## src/rtl/fu_pkg.sv

```systemverilog
// Shared definitions for the pipelined functional unit: opcode encodings
// and the operand-routing table used by the decode stage.
package fu_pkg;

  localparam logic [2:0] OP_ADD    = 3'd0;
  localparam logic [2:0] OP_ADDN   = 3'd1;
  localparam logic [2:0] OP_AND    = 3'd2;
  localparam logic [2:0] OP_OR     = 3'd3;
  localparam logic [2:0] OP_MAX    = 3'd4;
  localparam logic [2:0] OP_MIN    = 3'd5;
  localparam logic [2:0] OP_SHRADD = 3'd6;
  localparam logic [2:0] OP_SHLADD = 3'd7;

  typedef enum logic [1:0] {
    SRC_A = 2'd0,
    SRC_B = 2'd1,
    SRC_C = 2'd2
  } src_e;

  typedef struct packed {
    src_e x_src;
    src_e y_src;
  } operand_sel_t;

  // Routing is width-independent, so the table returns source selectors
  // and the datapath does the actual muxing.
  function automatic operand_sel_t operand_select(input logic [2:0] op);
    operand_sel_t sel;
    case (op)
      OP_SHLADD: sel = '{x_src: SRC_C, y_src: SRC_A};
      OP_SHRADD: sel = '{x_src: SRC_A, y_src: SRC_B};
      OP_MIN:    sel = '{x_src: SRC_A, y_src: SRC_C};
      OP_MAX:    sel = '{x_src: SRC_C, y_src: SRC_A};
      OP_OR:     sel = '{x_src: SRC_B, y_src: SRC_C};
      default:   sel = '{x_src: SRC_C, y_src: SRC_A};
    endcase
    return sel;
  endfunction

endpackage

```

## src/rtl/fu_priority_encoder.sv

```systemverilog
// Combinational priority encoder: reports the index of the highest set
// request bit, plus a flag when no bit is set.
module fu_priority_encoder #(
  parameter int OPC_W = 3
) (
  input  logic [2**OPC_W-1:0] req,
  output logic [OPC_W-1:0]    code,
  output logic                none
);

  // Ascending scan so later (higher) bits overwrite lower ones.
  always_comb begin
    code = '0;
    for (int i = 0; i < 2**OPC_W; i++) begin
      if (req[i]) code = OPC_W'(i);
    end
    none = (req == '0);
  end

endmodule

```

## src/rtl/pipelined_functional_unit.sv

```systemverilog
// Two-stage functional unit: decode (priority encode + operand select)
// then execute, with valid/ready handshakes on both sides.
module pipelined_functional_unit
  import fu_pkg::*;
#(
  parameter int WIDTH = 8,
  parameter int OPC_W = 3
) (
  input  logic                clk,
  input  logic                rst,
  input  logic                in_valid,
  output logic                in_ready,
  input  logic [2**OPC_W-1:0] instruction,
  input  logic [WIDTH-1:0]    A,
  input  logic [WIDTH-1:0]    B,
  input  logic [WIDTH-1:0]    C,
  output logic                out_valid,
  input  logic                out_ready,
  output logic [WIDTH-1:0]    F,
  output logic [OPC_W-1:0]    op_out,
  output logic                zero,
  output logic                carry,
  output logic                illegal
);

  logic [OPC_W-1:0] dec_code;
  logic             dec_none;
  operand_sel_t     dec_sel;

  logic             s1_valid;
  logic [OPC_W-1:0] s1_op;
  logic [WIDTH-1:0] s1_x;
  logic [WIDTH-1:0] s1_y;
  logic             s1_illegal;

  logic             s2_advance;
  logic             in_fire;

  logic [WIDTH:0]   ex_sum;
  logic [WIDTH-1:0] ex_res;
  logic             ex_carry;

  fu_priority_encoder #(.OPC_W(OPC_W)) u_prio (
    .req  (instruction),
    .code (dec_code),
    .none (dec_none)
  );

  assign dec_sel    = operand_select(3'(dec_code));
  assign s2_advance = !out_valid || out_ready;
  assign in_ready   = !s1_valid || s2_advance;
  assign in_fire    = in_valid && in_ready;

  function automatic logic [WIDTH-1:0] pick(input src_e src,
                                            input logic [WIDTH-1:0] a,
                                            input logic [WIDTH-1:0] b,
                                            input logic [WIDTH-1:0] c);
    case (src)
      SRC_A:   return a;
      SRC_B:   return b;
      default: return c;
    endcase
  endfunction

  // Decode stage; an all-zero instruction runs as op 0 flagged illegal.
  always_ff @(posedge clk) begin
    if (rst) begin
      s1_valid   <= 1'b0;
      s1_op      <= '0;
      s1_x       <= '0;
      s1_y       <= '0;
      s1_illegal <= 1'b0;
    end else if (in_fire) begin
      s1_valid   <= 1'b1;
      s1_op      <= dec_none ? '0 : dec_code;
      s1_x       <= pick(dec_sel.x_src, A, B, C);
      s1_y       <= pick(dec_sel.y_src, A, B, C);
      s1_illegal <= dec_none;
    end else if (s2_advance) begin
      s1_valid <= 1'b0;
    end
  end

  // Shifted operands are truncated to WIDTH bits inside the concatenation
  // before the add, so only the sum itself can produce a carry.
  always_comb begin
    ex_sum   = '0;
    ex_res   = '0;
    ex_carry = 1'b0;
    case (3'(s1_op))
      OP_SHLADD: ex_sum = {1'b0, s1_x << 1} + {1'b0, s1_y};
      OP_SHRADD: ex_sum = {1'b0, s1_x >> 1} + {1'b0, s1_y};
      OP_ADDN:   ex_sum = {1'b0, s1_x} + {1'b0, ~s1_y};
      OP_ADD:    ex_sum = {1'b0, s1_x} + {1'b0, s1_y};
      default:   ex_sum = '0;
    endcase
    case (3'(s1_op))
      OP_MIN:  ex_res = (s1_x < s1_y) ? s1_x : s1_y;
      OP_MAX:  ex_res = (s1_x > s1_y) ? s1_x : s1_y;
      OP_OR:   ex_res = s1_x | s1_y;
      OP_AND:  ex_res = s1_x & s1_y;
      default: begin
        ex_res   = ex_sum[WIDTH-1:0];
        ex_carry = ex_sum[WIDTH];
      end
    endcase
  end

  // Result registers only load when stage 1 hands over, so a stalled
  // output holds F and the flags steady.
  always_ff @(posedge clk) begin
    if (rst) begin
      out_valid <= 1'b0;
      F         <= '0;
      op_out    <= '0;
      zero      <= 1'b0;
      carry     <= 1'b0;
      illegal   <= 1'b0;
    end else if (s2_advance) begin
      out_valid <= s1_valid;
      if (s1_valid) begin
        F       <= ex_res;
        op_out  <= s1_op;
        zero    <= (ex_res == '0);
        carry   <= ex_carry;
        illegal <= s1_illegal;
      end
    end
  end

endmodule

```

## config.mk

```make
export PLATFORM = ihp-sg13g2
export DESIGN_NAME = pipelined_functional_unit
export DESIGN_NICKNAME = d
export VERILOG_FILES = /design/src/rtl/fu_pkg.sv /design/src/rtl/fu_priority_encoder.sv /design/src/rtl/pipelined_functional_unit.sv
export SDC_FILE = /design/constraint.sdc
export NUM_CORES = 1
export LEC_CHECK = 0
export BUFFER_PORTS_ARGS = -buffer_cell sg13g2_buf_2
export CAP_MARGIN = 40
export CORE_MARGIN = 24
export CORE_UTILIZATION = 61
export DETAILED_ROUTE_END_ITERATION = 10
export GPL_TIMING_DRIVEN = 0
export HOLD_SLACK_MARGIN = 0.08
export PLACE_DENSITY = 0.85
export REMOVE_ABC_BUFFERS = 1
export SLEW_MARGIN = 20
export SYNTH_ARGS = -nofsm -noshare
export SYNTH_HDL_FRONTEND = slang
export SYNTH_SLANG_ARGS = --single-unit
```

## constraint.sdc

```tcl
create_clock -name clk -period 2.5 [get_ports clk]
set_input_delay 0.375 -clock clk [delete_from_list [all_inputs] [get_ports clk]]
set_output_delay 0.375 -clock clk [all_outputs]
set_load 0.01 [all_outputs]
```

==> impl_metrics.yaml, run 1 <==
power:
  seqPwrFrac_pct: 47.3
  clockPowerShare_pct: 15.7
  p_leak_nw: 242
  swShare_pct: 31.8
  combPwrFrac_pct: 37.0
  p_int_mw: 1.21
  vdd_drop_max_mv: 3.98
  total_power_mw: 1.78
  switchingPower_mw: 0.565
  p_per_area_nw_per_um2: 211
clock_tree:
  cts_buffers: 9
  cts.sink_count: 36
  clkSlewWorstSetupHoldPaths_ns: 0.04
  clk_latency_ns: 0.23
  cts_htree_levels: 3
  cts_tree: "done"
  root_buffer: "buf_4"
  max-clock-path-buffers: 2
  hold_buffers: 0
floorplan:
  initial_core_util_pct: 63.5
  io_pins: 52
  n_tap_cell: 0
  die_width_um: 158
  fp.dieArea_sq_um: 24900
  die_h_um: 158
  rows: 28
  core-area_sq_um: 11600
sta:
  finalCritPeriodShare_pct: 95.7
  finalHoldViolCount: 0
  setup_viol: 0
  maxSlewHeadroom_pct: 84.4
  fmax_mhz: 418
  worst_pin_slew_ns: 0.390
  drv_fanout: 0
  finalSetupTns_ns: 0
  fin_skew_ns: 0.00821
  fin_crit_ns: 2.39
  slew_violations: 0
cells_and_area:
  design_area_sq_um: 8410
  drive_gt1_share_pct: 12.0
  nets: 760
  nFillCells: 558
  stdcell_count: 726
  antenna_cells: 0
  areaGrowthSynthToFinish_pct: 14.3
global_route:
  antenna_found_initial: 0
  track_usage_pct: 10.7
  grt_pass1_wl_mm: 30.6
  grt_pass1_vias: 4710
  grt_overflow: 0
  grt_max_degree: 9
worst_setup_path:
  start_kind: "flip-flop"
  crit_path_frequent_cell: "buf_1"
  reg2reg_depth: 13
  rrSetupSlack_ns: 0.11
  max_stage_delay_ns: 0.26
  arrival_ns: 2.50
  path_class: "flip-flop to flip-flop"
  cp_max_fo: 8
  r2r-start: "s1_x[6]"
  r2r-end: "zero"
  crit_chain: "buf_1 -> buf_2 -> inv_1 -> nand2_1 -> and2_1 -> nand4_1 -> buf_1 -> a21oi_2 -> nor2_1 -> mux2_1 -> a221oi_1 -> and4_1 -> a21o_1"
  worstPathRequired_ns: 2.61
  crit_path_end_kind: "flip-flop"
  crit_slowest_cell: "a221oi_1"
logic_synthesis:
  ys.flop_type: "dfrbpq_1"
  synth_area_sq_um: 7360
  synthCells: 600
  yosysMostFrequentCell: "nand2_1"
  synth_area_leaders: "dfrbpq_1 (24%), a221oi_1 (10%), o21ai_1 (6.9%)"
  synth_warnings: 1
  synth-seq-cells: 36
  ys_seq_area_share_pct: 24.0
  yosysTopAreaCellShare_pct: 24.0
  avgSynthCellArea_sq_um: 12.3
  yosysUniqueCellTypes: 37
  synth_common_cells: "nand2_1 (66), nor2_1 (64), o21ai_1 (56), a21oi_1 (55), a221oi_1 (52)"
  synth_top_cell_by_area: "dfrbpq_1"
hold_path:
  holdPathStages: 2
  hold_class: "flip-flop to flip-flop"
  hp-start: "F[3]"
  hold_end: "F[3]"
route:
  wl_per_cell_um: 27.1
  vias_per_cell: 7.17
  drt_iter0_markers: 753
  routed_wl_mm: 19.7
  drc: 0
  ant_nets: 0
  first_pass_iters: 5
  vias: 5209
place:
  hpwl_mm: 15.8
  gp_congestion: 0.561
  post_dp_cell_area_sq_um: 8060
  placement.io_buffers: 51
  place_inst: 702
status:
  outcome: "complete, no violations"
run:
  cap_violations: 0
critical path, delay by kind of cell (launching register included):
family,cells,cell delay [ns]
AO/OA/AOI/OAI,3,0.51
buffers and inverters,4,0.76
flip-flops,1,0.18
multiplexers,1,0.14
AND/OR/NAND/NOR,5,0.68
timing repair:
| action | 4_1_cts | 5_1_grt |
|---|---|---|
| setup buffers | 7 | 7 |
| gates resized for setup | 13 | 15 |
| cloned | 0 | 0 |
| pin swaps | 4 | 9 |
| hold endpoints to repair | 0 | 0 |
| setup endpoints to repair | 7 | 6 |
placed cells by master (no fill, tap or decap), drive strengths merged, types with 28 or more instances in the layout:
cell      n
o21ai    56
nand2    67
a221oi   52
a21oi    55
inv      28
buf     150
xnor2    33
nor2     64
tiehi    36
dfrbpq   36
registers in the layout, summed over array words and instances, names as in the netlist:
| name | flops |
|---|---|
| s1_y | 8 |
| carry | 1 |
| op_out | 3 |
| s1_op | 3 |
| illegal | 1 |
| out_valid | 1 |
| zero | 1 |
| F | 8 |
| s1_valid | 1 |
| s1_illegal | 1 |
| s1_x | 8 |
final cells by class:
type,count,area (sq um),area share (%)
flip-flops and latches,36,1770,21.0
multi-input cells,476,4900,58.3
repair buffers,141,1190,14.2
clock buffers,9,131,1.55
clock inverters,4,21.8,0.259
inverters,24,132,1.58
tie cells,36,261,3.11
worst max path at each step:
stage,endpoint,depth (start not counted),start
global route,zero,13,s1_x[6]
detailed placement,zero,15,s1_op[1]
global placement,zero,10,s1_op[0]
CTS,zero,17,s1_op[0]
finish,zero,13,s1_x[6]
floorplan,zero,10,s1_op[0]
logic make-up after synthesis:
logic type	count (synthesis)	share of synthesized area [%]
xor gates and xnor gates	41	8.09
DFF	36	24.0
buffers and inverters	87	9.77
muxes	8	2.24
and+or+nand+nor	242	28.3
AOI/OAI and AO/OA	185	27.5
other	1	0.0987
power by group through the flow:
stage / registers (mW) / clock network (mW) / logic [mW]
after floorplan: 0.888 / 0 / 0.356
after global placement: 0.907 / 0 / 0.470
after detailed placement: 0.843 / 0 / 0.603
after CTS: 0.836 / 0.282 / 0.616
after global routing: 0.841 / 0.310 / 0.712
final: 0.840 / 0.278 / 0.657
layer usage:
metal	track usage (%)	wire, um	vias up
Metal2	27.9	8800	2302
Metal3	15.5	8160	501
Metal4	1.21	2670	16
Metal1	-	-	2390
Metal5	0	65	-
stage by stage:
step | hold slack (ns) | utilization [%] | worst slack (ns)
CTS | 0.302 | 71.7 | 0.00833
floorplan | 0.266 | - | 0.0688
global route | 0.327 | 72.6 | -0.0425
detailed placement | 0.290 | 69.6 | -0.629
finish | 0.305 | 72.6 | 0.108
global placement | 0.287 | 64.6 | -0.548
Note: power is estimated with default switching activity, not from simulation.
==> run 2: changes to the inputs <==
--- a/config.mk
+++ b/config.mk
@@ -8,11 +8,11 @@
 export BUFFER_PORTS_ARGS = -buffer_cell sg13g2_buf_2
 export CAP_MARGIN = 40
 export CORE_MARGIN = 24
-export CORE_UTILIZATION = 61
+export CORE_UTILIZATION = 30
 export DETAILED_ROUTE_END_ITERATION = 10
 export GPL_TIMING_DRIVEN = 0
 export HOLD_SLACK_MARGIN = 0.08
-export PLACE_DENSITY = 0.85
+export PLACE_DENSITY = 0.48
 export REMOVE_ABC_BUFFERS = 1
 export SLEW_MARGIN = 20
 export SYNTH_ARGS = -nofsm -noshare
==> impl_metrics.yaml, run 2 (synthesis results as in run 1) <==
sta:
  slew_violations: 0
  fin_skew_ns: 0.00449
  finalHoldViolCount: 0
  fin_crit_ns: 2.35
  worst_pin_slew_ns: 0.458
  maxSlewHeadroom_pct: 81.7
  layout_setup_ws_ns: 0.153
  hold_ws_ns: 0.299
  fmax_mhz: 426
  setup_viol: 0
  finalSetupTns_ns: 0
  finalCritPeriodShare_pct: 93.9
  drv_fanout: 0
global_route:
  track_usage_pct: 6.55
  antenna_found_initial: 0
  grt_max_degree: 9
  grt_pass1_vias: 4820
  grt_pass1_wl_mm: 31.8
  grt_overflow: 0
status:
  outcome: "complete, no violations"
cells_and_area:
  nets: 758
  top_regs: "F x8, s1_x x8, s1_y x8"
  layout_commonest_cell: "buf_1"
  antenna_cells: 0
  areaGrowthSynthToFinish_pct: 15.2
  drive_gt1_share_pct: 11.9
  design_area_sq_um: 8480
  mostFrequentLayoutCells: "buf_1 (74), nand2_1 (66), nor2_1 (64)"
  stdcell_count: 724
  final_core_util_pct: 35.8
hold_path:
  hold_class: "flip-flop to flip-flop"
  hp-start: "illegal"
worst_setup_path:
  r2r-start: "s1_op[0]"
  worstPathRequired_ns: 2.55
  cp-startpoint: "s1_op[0]"
  arrival_ns: 2.40
  max_stage_delay_ns: 0.21
  path_class: "flip-flop to flip-flop"
  critPathBufInv: 4
  path_delay_family: "simple AND/OR/NAND/NOR gates"
  cp_max_fo: 8
  crit_path_end_kind: "flip-flop"
  start_kind: "flip-flop"
  crit_slowest_cell: "nor4_2"
  crit_chain: "buf_1 -> buf_8 -> nor3_2 -> buf_4 -> a21o_1 -> a221oi_1 -> buf_2 -> nor4_1 -> nor4_2 -> a221oi_1 -> nand4_1 -> nor4_2 -> and4_1 -> a21o_1"
place:
  place_inst: 704
  dp_slack_ns: -0.748
  placement.io_buffers: 51
  hpwl_mm: 17.1
  post_dp_cell_area_sq_um: 8070
  gp_congestion: 0.537
clock_tree:
  cts.sink_count: 36
  clkSlewWorstSetupHoldPaths_ns: 0.03
  root_buffer: "buf_8"
  max-clock-path-buffers: 2
  hold_buffers: 0
  cts_buffers: 9
  cts_tree: "done"
  clk_latency_ns: 0.17
  cts_htree_levels: 3
power:
  seqPwrFrac_pct: 43.6
  combPwrFrac_pct: 33.9
  vdd_drop_max_mv: 3.96
  p_int_mw: 1.34
  clockPowerShare_pct: 22.6
  swShare_pct: 30.3
  switchingPower_mw: 0.583
  total_power_mw: 1.93
  p_per_area_nw_per_um2: 227
  p_leak_nw: 971
route:
  drt_iter0_markers: 284
  vias: 4759
  drc: 0
  ant_nets: 0
  routed_wl_mm: 20.7
  first_pass_iters: 5
  vias_per_cell: 6.57
  wl_per_cell_um: 28.6
floorplan:
  core-area_sq_um: 23700
  die_width_um: 205
  rows: 40
  io_pins: 52
  n_tap_cell: 0
  initial_core_util_pct: 31.1
  fp.dieArea_sq_um: 41900
  die_h_um: 205
run:
  cap_violations: 0
-- run 2: layout make-up --
| cell class | instances | area (sq um) |
|---|---|---|
| repair buffers | 139 | 1180 |
| fillers | 1615 | 15200 |
| multi-input cells | 476 | 4900 |
| clock inverters | 4 | 21.8 |
| flip-flops and latches | 36 | 1770 |
| inverters | 24 | 134 |
| clock buffers | 9 | 212 |
| tie cells | 36 | 261 |
-- run 2: power groups by stage --
stage / clock (mW) / sequential [mW] / combinational, mW
final: 0.434 / 0.839 / 0.652
after global routing: 0.473 / 0.841 / 0.718
after CTS: 0.450 / 0.838 / 0.632
after detailed placement: 0 / 0.843 / 0.617
after global placement: 0 / 0.914 / 0.496
after floorplan: 0 / 0.888 / 0.356
-- run 2: metal layers --
metal,share of wire (%),vias to the layer above,global-route usage [%],routed length (um)
Metal1,-,2387,-,-
Metal2,46,2202,14.9,9520
Metal3,49,170,11.5,10100
Metal4,5.2,0,0.0944,1080
Metal5,0,-,0,0
-- run 2: timing repair --
| item | in CTS | in global routing |
|---|---|---|
| pin swaps | 5 | 4 |
| setup buffers | 6 | 6 |
| gates resized for setup | 11 | 15 |
| endpoints found under the setup margin | 7 | 5 |
| gates cloned | 0 | 0 |
-- run 2: path summary, 6_finish.rpt --
check	endpoint	depth (start not counted)	slack, ns
max	zero	14	0.15
min	illegal	2	0.30
max reg2reg	zero	14	0.15
min reg2reg	illegal	2	0.30
-- run 2: worst reg2reg max path: stages (launching register included) --
cell	delay, ns
dfrbpq_1	0.17
buf_1	0.13
buf_8	0.12
nor3_2	0.11
buf_4	0.17
a21o_1	0.13
a221oi_1	0.07
buf_2	0.13
nor4_1	0.19
nor4_2	0.13
a221oi_1	0.19
nand4_1	0.20
nor4_2	0.21
and4_1	0.20
a21o_1	0.10
==> run 3: changes to the inputs <==
--- a/config.mk
+++ b/config.mk
@@ -8,11 +8,11 @@
 export BUFFER_PORTS_ARGS = -buffer_cell sg13g2_buf_2
 export CAP_MARGIN = 40
 export CORE_MARGIN = 24
-export CORE_UTILIZATION = 30
+export CORE_UTILIZATION = 35
 export DETAILED_ROUTE_END_ITERATION = 10
 export GPL_TIMING_DRIVEN = 0
 export HOLD_SLACK_MARGIN = 0.08
-export PLACE_DENSITY = 0.48
+export PLACE_DENSITY = 0.54
 export REMOVE_ABC_BUFFERS = 1
 export SLEW_MARGIN = 20
 export SYNTH_ARGS = -nofsm -noshare
==> impl_metrics.yaml, run 3 (synthesis results as in run 1) <==
worst_setup_path:
  rrSetupSlack_ns: 0.11
  crit_slowest_cell: "buf_1"
  r2r-end: "zero"
  crit_chain: "buf_1 -> buf_1 -> inv_1 -> nand2_1 -> and2_1 -> nand4_1 -> buf_2 -> a21o_1 -> nand4_1 -> nand3_1 -> nor4_2 -> and4_1 -> a21o_1"
  cp_max_fo: 8
  path_class: "flip-flop to flip-flop"
  r2r-start: "s1_x[6]"
  reg2reg_depth: 13
  arrival_ns: 2.44
  crit_path_end_kind: "flip-flop"
  start_kind: "flip-flop"
  worstPathRequired_ns: 2.56
  max_stage_delay_ns: 0.25
global_route:
  gr-usage-metal3_pct: 12.3
  antenna_found_initial: 0
  grt.busiest_layer: "Metal2"
  grt_pass1_vias: 4705
  use_metal2_pct: 17.4
  metal4_usage_pct: 0.157
  grt_max_degree: 9
  grt_overflow: 0
  grt_pass1_wl_mm: 31.5
  track_usage_pct: 7.34
cells_and_area:
  regArea_sq_um: 1770
  layout_commonest_cell: "buf_1"
  nFillCells: 1362
  multi_input_area_sq_um: 4910
  areaGrowthSynthToFinish_pct: 15.2
  top_regs: "F x8, s1_x x8, s1_y x8"
  mostFrequentLayoutCells: "buf_1 (75), nand2_1 (66), nor2_1 (64)"
  drive_gt1_share_pct: 11.8
  final_core_util_pct: 41.8
  antenna_cells: 0
  nets: 760
sta:
  finalCritPeriodShare_pct: 95.4
  drv_fanout: 0
  finalHoldViolCount: 0
  worst_pin_slew_ns: 0.456
  maxSlewHeadroom_pct: 81.8
  setup_viol: 0
  hold_ws_ns: 0.299
  fin_skew_ns: 0.00413
  fin_crit_ns: 2.39
  fmax_mhz: 419
  layout_setup_ws_ns: 0.115
  slew_violations: 0
power:
  total_power_mw: 1.93
  vdd_drop_max_mv: 4.02
  p_leak_nw: 758
  p_per_area_nw_per_um2: 228
route:
  drt_iter0_markers: 311
  first_pass_iters: 5
  routed_wl_mm: 20.4
  vias: 4790
  drc: 0
  wl_per_cell_um: 28.0
  vias_per_cell: 6.60
  ant_nets: 0
floorplan:
  fp.dieArea_sq_um: 37200
  rows: 37
  n_tap_cell: 0
  die_width_um: 193
  initial_core_util_pct: 36.3
  io_pins: 52
  core-area_sq_um: 20300
  die_h_um: 193
place:
  hpwl_mm: 16.7
  dp_slack_ns: -0.602
  placement.io_buffers: 51
  gp_congestion: 0.536
clock_tree:
  cts_buffers: 9
  root_buffer: "buf_8"
  cts_htree_levels: 3
  clk_latency_ns: 0.17
  cts_tree: "done"
  hold_buffers: 0
  cts.sink_count: 36
  clkSlewWorstSetupHoldPaths_ns: 0.03
  max-clock-path-buffers: 2
run:
  cap_violations: 0
hold_path:
  hold_class: "flip-flop to flip-flop"
  hp-start: "op_out[1]"
  holdPathStages: 2
  hold_end: "op_out[1]"
status:
  outcome: "complete, no violations"
==> run 3: cell types whose count changed in the layout (fill, tap and decap cells not counted), sizes merged <==
| cell | previous run | this run |
|---|---|---|
| buf | 148 | 150 |
==> run 3: how the worst max path moves through the flow <==
stage / slack (ns) / startpoint / depth (start not counted) / end
finish: 0.11 / s1_x[6] / 13 / zero
global route: -0.01 / s1_y[2] / 13 / zero
CTS: 0.01 / s1_op[0] / 13 / zero
detailed placement: -0.60 / s1_op[0] / 14 / zero
global placement: -0.75 / s1_op[0] / 10 / zero
floorplan: 0.07 / s1_op[0] / 10 / zero
==> run 3: layout make-up <==
cell class                      instances  area share, %
Inverter                               24           1.56
Clock buffer                            9           2.51
Multi-Input combinational cell        476           58.0
Tie cell                               36           3.08
Sequential cell                        36           20.8
Timing Repair Buffer                  141           13.8
Clock inverter                          4          0.257
==> run 3: per-stage QoR <==
| step | area [sq um] | TNS, ns | std cells |
|---|---|---|---|
| 4_1_cts | 8370 | 0 | 720 |
| 5_1_grt | 8470 | -0.00967 | 726 |
| 2_1_floorplan | 7020 | 0 | 572 |
| 3_5_place_dp | 8060 | -2.63 | 702 |
| 3_3_place_gp | 7490 | -3.75 | 623 |
| 6_report | 8470 | 0 | 726 |
==> run 3: routing by layer <==
| metal | up-vias | routed length (um) | part of all wire, % |
|---|---|---|---|
| Metal2 | 2212 | 9760 | 48 |
| Metal4 | 6 | 1090 | 5.3 |
| Metal3 | 188 | 9440 | 46 |
| Metal1 | 2384 | - | - |
| Metal5 | - | 55 | 0.27 |
==> run 3: what timing repair did <==
action                                  4_1_cts  5_1_grt
endpoints found under the setup margin        7        6
cloned                                        0        0
endpoints found under the hold margin         0        0
gates resized for setup                      10       10
setup buffers                                 7        7
pin swaps                                     5        6
==> run 3: worst max-delay path, delay by kind of cell, from the launching register on <==
family	cells	cell delay (ns)
AOI/OAI and AO/OA	2	0.30
buffers and inverters	4	0.83
DFF	1	0.17
and+or+nand+nor	7	0.98
==> run 3: power by group <==
group | internal (mW) | switching [mW] | total (mW)
clock | 0.269 | 0.170 | 0.439
sequential | 0.826 | 0.0154 | 0.841
combinational | 0.250 | 0.402 | 0.652
total | 1.35 | 0.587 | 1.93
